<file path="config.mk">
export PLATFORM = asap7
export DESIGN_NAME = msg_fifo_buffer
export DESIGN_NICKNAME = d
export VERILOG_FILES = /design/src/rtl/msg_pkg.sv /design/src/rtl/msg_len_calc.sv /design/src/rtl/msg_fifo_buffer.sv
export SDC_FILE = /design/constraint.sdc
export NUM_CORES = 2
export LEC_CHECK = 0
export BUFFER_PORTS_ARGS = -buffer_cell BUFx2_ASAP7_75t_R
export CORE_MARGIN = 2
export CORE_UTILIZATION = 50
export CORNER = TC
export CTS_CLUSTER_DIAMETER = 8
export CTS_CLUSTER_SIZE = 40
export DETAILED_ROUTE_END_ITERATION = 6
export PLACE_DENSITY = 0.81
export SLEW_MARGIN = 30
export SYNTH_ARGS = -nofsm -noshare
export SYNTH_HDL_FRONTEND = slang
export SYNTH_SLANG_ARGS = --single-unit
</file>
<file path="constraint.sdc">
# times in ps, capacitances in fF
create_clock -name clk -period 1265 [get_ports clk]
set_input_delay 253 -clock clk [delete_from_list [all_inputs] [get_ports clk]]
set_output_delay 253 -clock clk [all_outputs]
set_load 0.5 [all_outputs]
</file>
<file path="src/rtl/msg_pkg.sv">
// Shared widths and helpers for the message path stages.
package msg_pkg;

    localparam int MSG_DATA_W = 256;
    localparam int MSG_MASK_W = 32;
    localparam int MSG_LEN_W  = 6;
    localparam int CNT_W      = 16;

    // Number of set bits in a byte mask, i.e. the message byte length.
    function automatic logic [MSG_LEN_W-1:0] msg_popcount(input logic [MSG_MASK_W-1:0] mask);
        logic [MSG_LEN_W-1:0] cnt;
        cnt = '0;
        for (int i = 0; i < MSG_MASK_W; i++) begin
            cnt = cnt + MSG_LEN_W'(mask[i]);
        end
        return cnt;
    endfunction

endpackage

</file>
<file path="src/rtl/msg_len_calc.sv">
// Combinational byte-length calculator: popcount of a byte mask.
module msg_len_calc
    import msg_pkg::*;
#(
    parameter int MASK_W = MSG_MASK_W,
    parameter int LEN_W  = MSG_LEN_W
) (
    input  logic [MASK_W-1:0] mask,
    output logic [LEN_W-1:0]  length
);

    // Count the valid-byte bits of the mask.
    always_comb begin
        length = '0;
        for (int i = 0; i < MASK_W; i++) begin
            length = length + LEN_W'(mask[i]);
        end
    end

endmodule

</file>
<file path="src/rtl/msg_fifo_buffer.sv">
// Show-ahead message FIFO behind the message extractor. Never stalls its
// input: a write that finds the FIFO full is dropped and flagged with a
// one-cycle overflow pulse.
// Handshake: the head entry transfers on any edge where out_valid and
// out_ready are both high; out_valid never depends on out_ready.
// Build option: define MSG_FIFO_STATS_EN to implement msg_count/drop_count;
// otherwise both read 0 and their registers are absent.
module msg_fifo_buffer
    import msg_pkg::*;
#(
    parameter int DEPTH  = 8,
    parameter int ADDR_W = $clog2(DEPTH),
    parameter int DATA_W = MSG_DATA_W,
    parameter int MASK_W = MSG_MASK_W,
    parameter int LEN_W  = MSG_LEN_W
) (
    input  logic              clk,
    input  logic              reset_n,
    input  logic              in_valid,
    input  logic [DATA_W-1:0] in_data,
    input  logic [MASK_W-1:0] in_bytemask,
    input  logic              flush,
    input  logic              out_ready,
    output logic              out_valid,
    output logic [DATA_W-1:0] out_data,
    output logic [MASK_W-1:0] out_bytemask,
    output logic [LEN_W-1:0]  out_length,
    output logic [ADDR_W:0]   fill_level,
    output logic              overflow,
    output logic [CNT_W-1:0]  msg_count,
    output logic [CNT_W-1:0]  drop_count
);

    // Pointers carry one extra wrap bit to tell full from empty.
    logic [ADDR_W:0]   wr_ptr_q, wr_ptr_d;
    logic [ADDR_W:0]   rd_ptr_q, rd_ptr_d;
    logic              overflow_q, overflow_d;

    logic [DATA_W-1:0] data_mem_q [DEPTH];
    logic [MASK_W-1:0] mask_mem_q [DEPTH];
    logic [LEN_W-1:0]  len_mem_q  [DEPTH];

    logic [LEN_W-1:0]  in_length;
    logic              empty, full, pop, wr_qual, wr_accept, drop;

    msg_len_calc #(
        .MASK_W (MASK_W),
        .LEN_W  (LEN_W)
    ) u_len_calc (
        .mask   (in_bytemask),
        .length (in_length)
    );

    // Occupancy, handshake and write acceptance decisions.
    always_comb begin
        empty     = (wr_ptr_q == rd_ptr_q);
        full      = (wr_ptr_q[ADDR_W-1:0] == rd_ptr_q[ADDR_W-1:0]) &&
                    (wr_ptr_q[ADDR_W] != rd_ptr_q[ADDR_W]);
        pop       = !empty && out_ready;
        wr_qual   = in_valid && (in_bytemask != '0) && !flush;
        // A pop frees the head slot on the same edge, so a full FIFO can still take a write.
        wr_accept = wr_qual && (!full || pop);
        drop      = wr_qual && !wr_accept;
    end

    // Next-state for pointers and the overflow pulse; flush wins over everything.
    always_comb begin
        wr_ptr_d   = wr_ptr_q;
        rd_ptr_d   = rd_ptr_q;
        overflow_d = drop;
        if (flush) begin
            wr_ptr_d = '0;
            rd_ptr_d = '0;
        end else begin
            if (wr_accept) wr_ptr_d = wr_ptr_q + 1'b1;
            if (pop)       rd_ptr_d = rd_ptr_q + 1'b1;
        end
    end

    // Pointer and overflow registers.
    always_ff @(posedge clk or negedge reset_n) begin
        if (!reset_n) begin
            wr_ptr_q   <= '0;
            rd_ptr_q   <= '0;
            overflow_q <= 1'b0;
        end else begin
            wr_ptr_q   <= wr_ptr_d;
            rd_ptr_q   <= rd_ptr_d;
            overflow_q <= overflow_d;
        end
    end

    // Entry storage; contents are left unreset since pointers gate visibility.
    always_ff @(posedge clk) begin
        if (wr_accept) begin
            data_mem_q[wr_ptr_q[ADDR_W-1:0]] <= in_data;
            mask_mem_q[wr_ptr_q[ADDR_W-1:0]] <= in_bytemask;
            len_mem_q[wr_ptr_q[ADDR_W-1:0]]  <= in_length;
        end
    end

    // Show-ahead head presentation, forced to zero while empty.
    always_comb begin
        out_valid    = !empty;
        out_data     = '0;
        out_bytemask = '0;
        out_length   = '0;
        if (!empty) begin
            out_data     = data_mem_q[rd_ptr_q[ADDR_W-1:0]];
            out_bytemask = mask_mem_q[rd_ptr_q[ADDR_W-1:0]];
            out_length   = len_mem_q[rd_ptr_q[ADDR_W-1:0]];
        end
    end

    assign fill_level = wr_ptr_q - rd_ptr_q;
    assign overflow   = overflow_q;

`ifdef MSG_FIFO_STATS_EN
    logic [CNT_W-1:0] msg_count_q, msg_count_d;
    logic [CNT_W-1:0] drop_count_q, drop_count_d;

    // Saturating accepted/dropped message counters; flush leaves them alone.
    always_comb begin
        msg_count_d  = msg_count_q;
        drop_count_d = drop_count_q;
        if (wr_accept && (msg_count_q != '1))  msg_count_d  = msg_count_q + 1'b1;
        if (drop && (drop_count_q != '1))      drop_count_d = drop_count_q + 1'b1;
    end

    // Counter registers.
    always_ff @(posedge clk or negedge reset_n) begin
        if (!reset_n) begin
            msg_count_q  <= '0;
            drop_count_q <= '0;
        end else begin
            msg_count_q  <= msg_count_d;
            drop_count_q <= drop_count_d;
        end
    end

    assign msg_count  = msg_count_q;
    assign drop_count = drop_count_q;
`else
    assign msg_count  = '0;
    assign drop_count = '0;
`endif

endmodule

</file>
== Word level (Yosys, flattened, before mapping) ==
Memory sizes are Yosys's and may differ from the RTL's.
Cells that the tools add are included.
Storage, ports and cells
  word-level logic and storage cells: 66
  output and inout port bits: 332
  bits of input ports: 293
  memories kept: 3
  memory bits (writable): 2352
  register bits after elaboration: 9
Memories
  data_mem_q: words 8, width 256, read ports 1, clocked after Yosys merged registers in 0, write ports 1, RTL line msg_fifo_buffer.sv:39  | logic [DATA_W-1:0] data_mem_q [DEPTH];
  mask_mem_q: words 8, width 32, read ports 1, clocked after Yosys merged registers in 0, write ports 1, RTL line msg_fifo_buffer.sv:40  | logic [MASK_W-1:0] mask_mem_q [DEPTH];
  len_mem_q: words 8, width 6, read ports 1, clocked after Yosys merged registers in 0, write ports 1, RTL line msg_fifo_buffer.sv:41  | logic [LEN_W-1:0] len_mem_q [DEPTH];
Cells by class
  add/subtract/negate cells: 34
  reduce and logical (&&, ||, !) cells: 14
  equality and inequality tests: 3
  muxes and demuxes: 9
Operators with widths (count)
  256-bit two-way mux: 1
  6-bit by 1-bit adder with 6-bit output: 30
  32-bit two-way mux: 1
  32-bit nonzero test: 1
  4-bit two-way mux: 4
  4-bit by 1-bit adder with 4-bit output (second input constant): 2
  1-bit logical AND: 6
  6-bit two-way mux: 1
  4-bit equality test: 1
  1-bit logical NOT: 4
  2-bit nonzero test: 2
  4-bit subtractor: 1
  3-bit equality test: 1
  1-bit by 1-bit adder with 2-bit output: 1
  1-bit two-way mux: 2
  1-bit logical OR: 1
  1-bit inequality test: 1

== Logic depth before layout (Yosys ltp) ==
  word-level depth: 31
  mapped depth: 21
  depth with buffers taken out: 20

== Modules after synthesis ==
A second synthesis with hierarchy kept.
Second synthesis, totals
  cells, all modules: 12981
  area, all modules: 1635.497 um^2
Modules (own cells, without submodules)
  msg_fifo_buffer: instances 1, area an instance 1625.976 um^2, sequential area each 689.255 um^2, cells an instance 12895
  msg_len_calc: instances 1, area an instance 9.521 um^2, sequential area each 0.000 um^2, cells an instance 86

== Least setup slack after synthesis ==
Ideal clock, no wire load.
  path type: input to register
  from: input in_bytemask[0]
  to: memory len_mem_q[7][2] (netlist bit)
  arrival time: 965.8 ps
  library setup time: 20.0 ps
  path buffers: 1
  stages on the path: 19
  setup slack: 279.2 ps
  data required time: 1245.0 ps
  cell sequence: BUFx2 > XNOR2x2 > FAx1 > INVx1 > FAx1 > INVx1 > FAx1 > INVx1 > FAx1 > INVx1 > FAx1 > INVx1 > FAx1 > INVx1 > FAx1 > FAx1 > FAx1 > AND3x1 > AO21x1
On the way
  word-level cells in the longest chain between the ends: 31
  elaborated cells on any way between the ends: 37
  classes of those cells: 31 x add/sub; 2 x mux; 4 x reduce/logical
Ends and longest elaborated chain
  start, declared: RTL line msg_fifo_buffer.sv:21  | input logic [MASK_W-1:0] in_bytemask,
  1-bit by 1-bit adder with 2-bit output: RTL line msg_len_calc.sv:16  | length = length + LEN_W'(mask[i]);
  6-bit by 1-bit adder with 6-bit output (30 in a row): RTL line msg_len_calc.sv:16
  via in_length[2]: RTL line msg_fifo_buffer.sv:43  | logic [LEN_W-1:0] in_length;
  end, declared: RTL line msg_fifo_buffer.sv:41
The timed path passes the listed nets, and every way through them passes these cells.

== Worst setup path in the final report ==
  from: register rd_ptr_q[0]
  to: output out_data[176]
On the way
  word-level cells in the longest chain between the ends: 2
  elaborated cells on any way between the ends: 3
  classes of those cells: 1 x eq/ne; 1 x mux; 1 x memory
Ends and longest elaborated chain
  start, declared: RTL line msg_fifo_buffer.sv:36  | logic [ADDR_W:0] rd_ptr_q, rd_ptr_d;
  start signal, assigned: RTL line msg_fifo_buffer.sv:88  | rd_ptr_q <= rd_ptr_d;
  memory 8 x 256 bit or 4-bit equality test (tied branches)
  256-bit two-way mux *: RTL line msg_fifo_buffer.sv:108  | if (!empty) begin
  end, declared: RTL line msg_fifo_buffer.sv:25  | output logic [DATA_W-1:0] out_data,
Every way passes the cells marked *; elsewhere a longest branch is shown, timed or not.

==> flow_summary.ini <==
[run_status]
status = finished, violations left
violations = max-slew violations

[placement]
dpl.hpwl_um = 24400
portBuffers = 592
gp_congestion = 0.570

[die]
coreArea_mm2 = 0.00328
rows = 212
die_height_um = 61.5
die_x_um = 61.5
initial_core_util_pct = 50.3
pin_count = 625
die_area_mm2 = 0.00378

[global_routing]
grt_pass1_wl_um = 61700
grt_pass1_vias = 104000
track_usage_pct = 12.9
overflow = 0
grt_max_degree = 168

[power]
power_density_mw_per_mm2 = 3700
leakagePower_nw = 1770
peakVddDrop_mv = 2.07

[detailed_routing]
wl_per_cell_um = 3.10
antenna_left = 0
first_iter_violations = 3267
first_pass_iters = 6
viasPerCell = 8.88
vias = 122000
wl_um = 42600
drc = 0

[sta]
setup_tns_ps = 0
max_freq_mhz = 899
setup_viol = 0
finClkSkew_ps = 12.6
min_period_ps = 1112
slew_viol_final = 166
hold_viol = 0
worst_pin_slew_ps = 563
maxSlewHeadroom_pct = -76.1
rsz0062_at_grt = no
fin_crit_sh_pct = 87.9

[yosys]
synth_top_area_share_pct = 41.6
synth_cell_types = 34
post-synth-top-area-cell = DFFHQNx1
avgSynthCellArea_um2 = 0.125
yosys-top-cells-area = DFFHQNx1 42%, AO21x1 11%, AND3x1 8.3%
synth-simple-area-share_pct = 16.5
synth_adder_area_share_pct = 0.350
synth_comb_area_leader = compound AO/OA/AOI/OAI gates
synth_xor_area_share_pct = 0.146
ys_seq_elements = 2361
yosysSeqAreaShare_pct = 41.8
syn_inst = 13200
ys_async_sr_fraction_pct = 0.381
yosysWarningCount = 1
synth_compound_area_share_pct = 30.4
synth_ff_type = DFFHQNx1
synth_area_mm2 = 0.00165

[cts]
h-tree-depth = 4
cts_resized = 0
clockBufferDepth = 4
clk_pin_slew_ps = 18
numClockSinks = 2361
clkLatencyLatePin_ps = 125
postCtsHoldBufs = 0
clockRootBuffer = BUFx16f
postCtsSetupBuffers = 0
numCtsBuffers = 146
tritoncts = built

[layout]
fin_nets = 13300
final_common_cell = DFFHQNx1
drive_above_1_share_pct = 23.1
syn_to_final_growth_pct = 5.63
fin_util_pct = 53.1
antenna_cells = 0
final_cell_mix = 2352 x DFFHQNx1, 2123 x AO21x1, 1569 x AND3x1, 1499 x INVx1, 1176 x OA211x2

[critical_path]
worstPathMaxFanout = 71
crit_buf_inv = 6
cpPeakStageDelay_ps = 113
crit_required_ps = 1012
arrival_ps = 859
end_kind = output port
slowest_stage = DFFASRHQNx1
critical_path_class = reg2out
cp-start-kind = flop
crit_chain = INVx4 -> BUFx6f -> BUFx6f -> BUFx24 -> BUFx24 -> OA211x2 -> AO21x1 -> OA211x2 -> BUFx2
crit_family = buffers and inverters

[flow_run]
maxCapViolCount = 0

[hold_path]
hold_path_class = reg2reg
[synthesized netlist by cell type (9+ instances only)]
master / n
OR3x1: 298
INVx1: 1502
AOI21x1: 930
BUFx6f: 133
AO21x1: 2123
BUFx2: 978
BUFx3: 147
AND3x1: 1569
BUFx12f: 27
OA211x2: 1176
AO21x2: 680
DFFASRHQNx1: 9
BUFx4f: 28
NAND2x1: 889
FAx1: 27
DFFHQNx1: 2352
NOR2x1: 292
[layer usage]
layer / global-route usage (%) / vias up / routed length (um)
M3: 25.6 / 10300 / 20200
M5: 2.84 / 21 / 1520
M6: 0 / 2 / 21
M2: 30.6 / 66200 / 14000
M4: 3.69 / 874 / 6800
M1: - / 44400 / -
M7: 0 / - / 1
[worst paths after layout]
path	start	to	slack, ps	depth (start not counted)
max	rd_ptr_q[0]	out_data[176]	153	9
min	len_mem_q[5][1]	len_mem_q[5][1]	53	1
max reg2reg	rd_ptr_q[2]	data_mem_q[2][72]	418	9
min reg2reg	len_mem_q[5][1]	len_mem_q[5][1]	53	1
max in group asynchronous	reset_n	overflow	1116	1
min in group asynchronous	reset_n	rd_ptr_q[0]	125	1
[cells by family (layout without fill, tap and decap cells)]
logic type,after synthesis,in the layout
and+or+nand+nor,3092,3092
adders and majority gates,29,29
DFF,2361,2361
buffers and inverters,2815,2625
AOI/OAI and AO/OA,4913,4913
xor gates and xnor gates,15,15
other,2,41
[report_power, final]
part           total (mW)  leakage [nW]  internal, mW  switching (mW)
Sequential           2.80           521          2.64           0.158
Clock                2.24           130          1.28           0.961
Combinational        1.40          1120         0.746           0.657
Total                6.45          1770          4.67            1.78
[through the flow]
step                power, mW  hold WS, ps  cell area, um2  instances  setup slack (ps)
CTS                      6.43         53.3            1720      13700               272
floorplan                4.00         51.5            1650      13300               279
detailed placement       4.26         53.2            1630      13400               168
global route             6.59         53.8            1740      13700               156
finish                   6.45         52.9            1740      13700               153
global placement         4.24         53.1            1620      13400               177
[flip-flops by register name, summed over array words and instances (netlist names)]
| name | cells |
|---|---|
| data_mem_q | 2048 |
| len_mem_q | 48 |
| mask_mem_q | 256 |
| overflow | 1 |
| rd_ptr_q | 4 |
| wr_ptr_q | 4 |
[area by class of cell]
type                    count  area [um2]
repair buffers            856        91.8
well taps                 638        18.6
tie cells                  41        1.79
clock buffers             173        67.4
clock inverters            94        27.0
fillers                 15300        1540
flip-flops and latches   2361         689
multi-input cells        8049         781
inverters                1502        65.8
[worst register-to-register path: cells and delay by family (launching register included)]
family,cells,stage delay [ps]
xor gates and xnor gates,1,41
DFF,1,138
buffers and inverters,4,396
and+or+nand+nor,2,180
AOI/OAI and AO/OA,2,74
No activity file was read; power rests on OpenSTA's default activity.
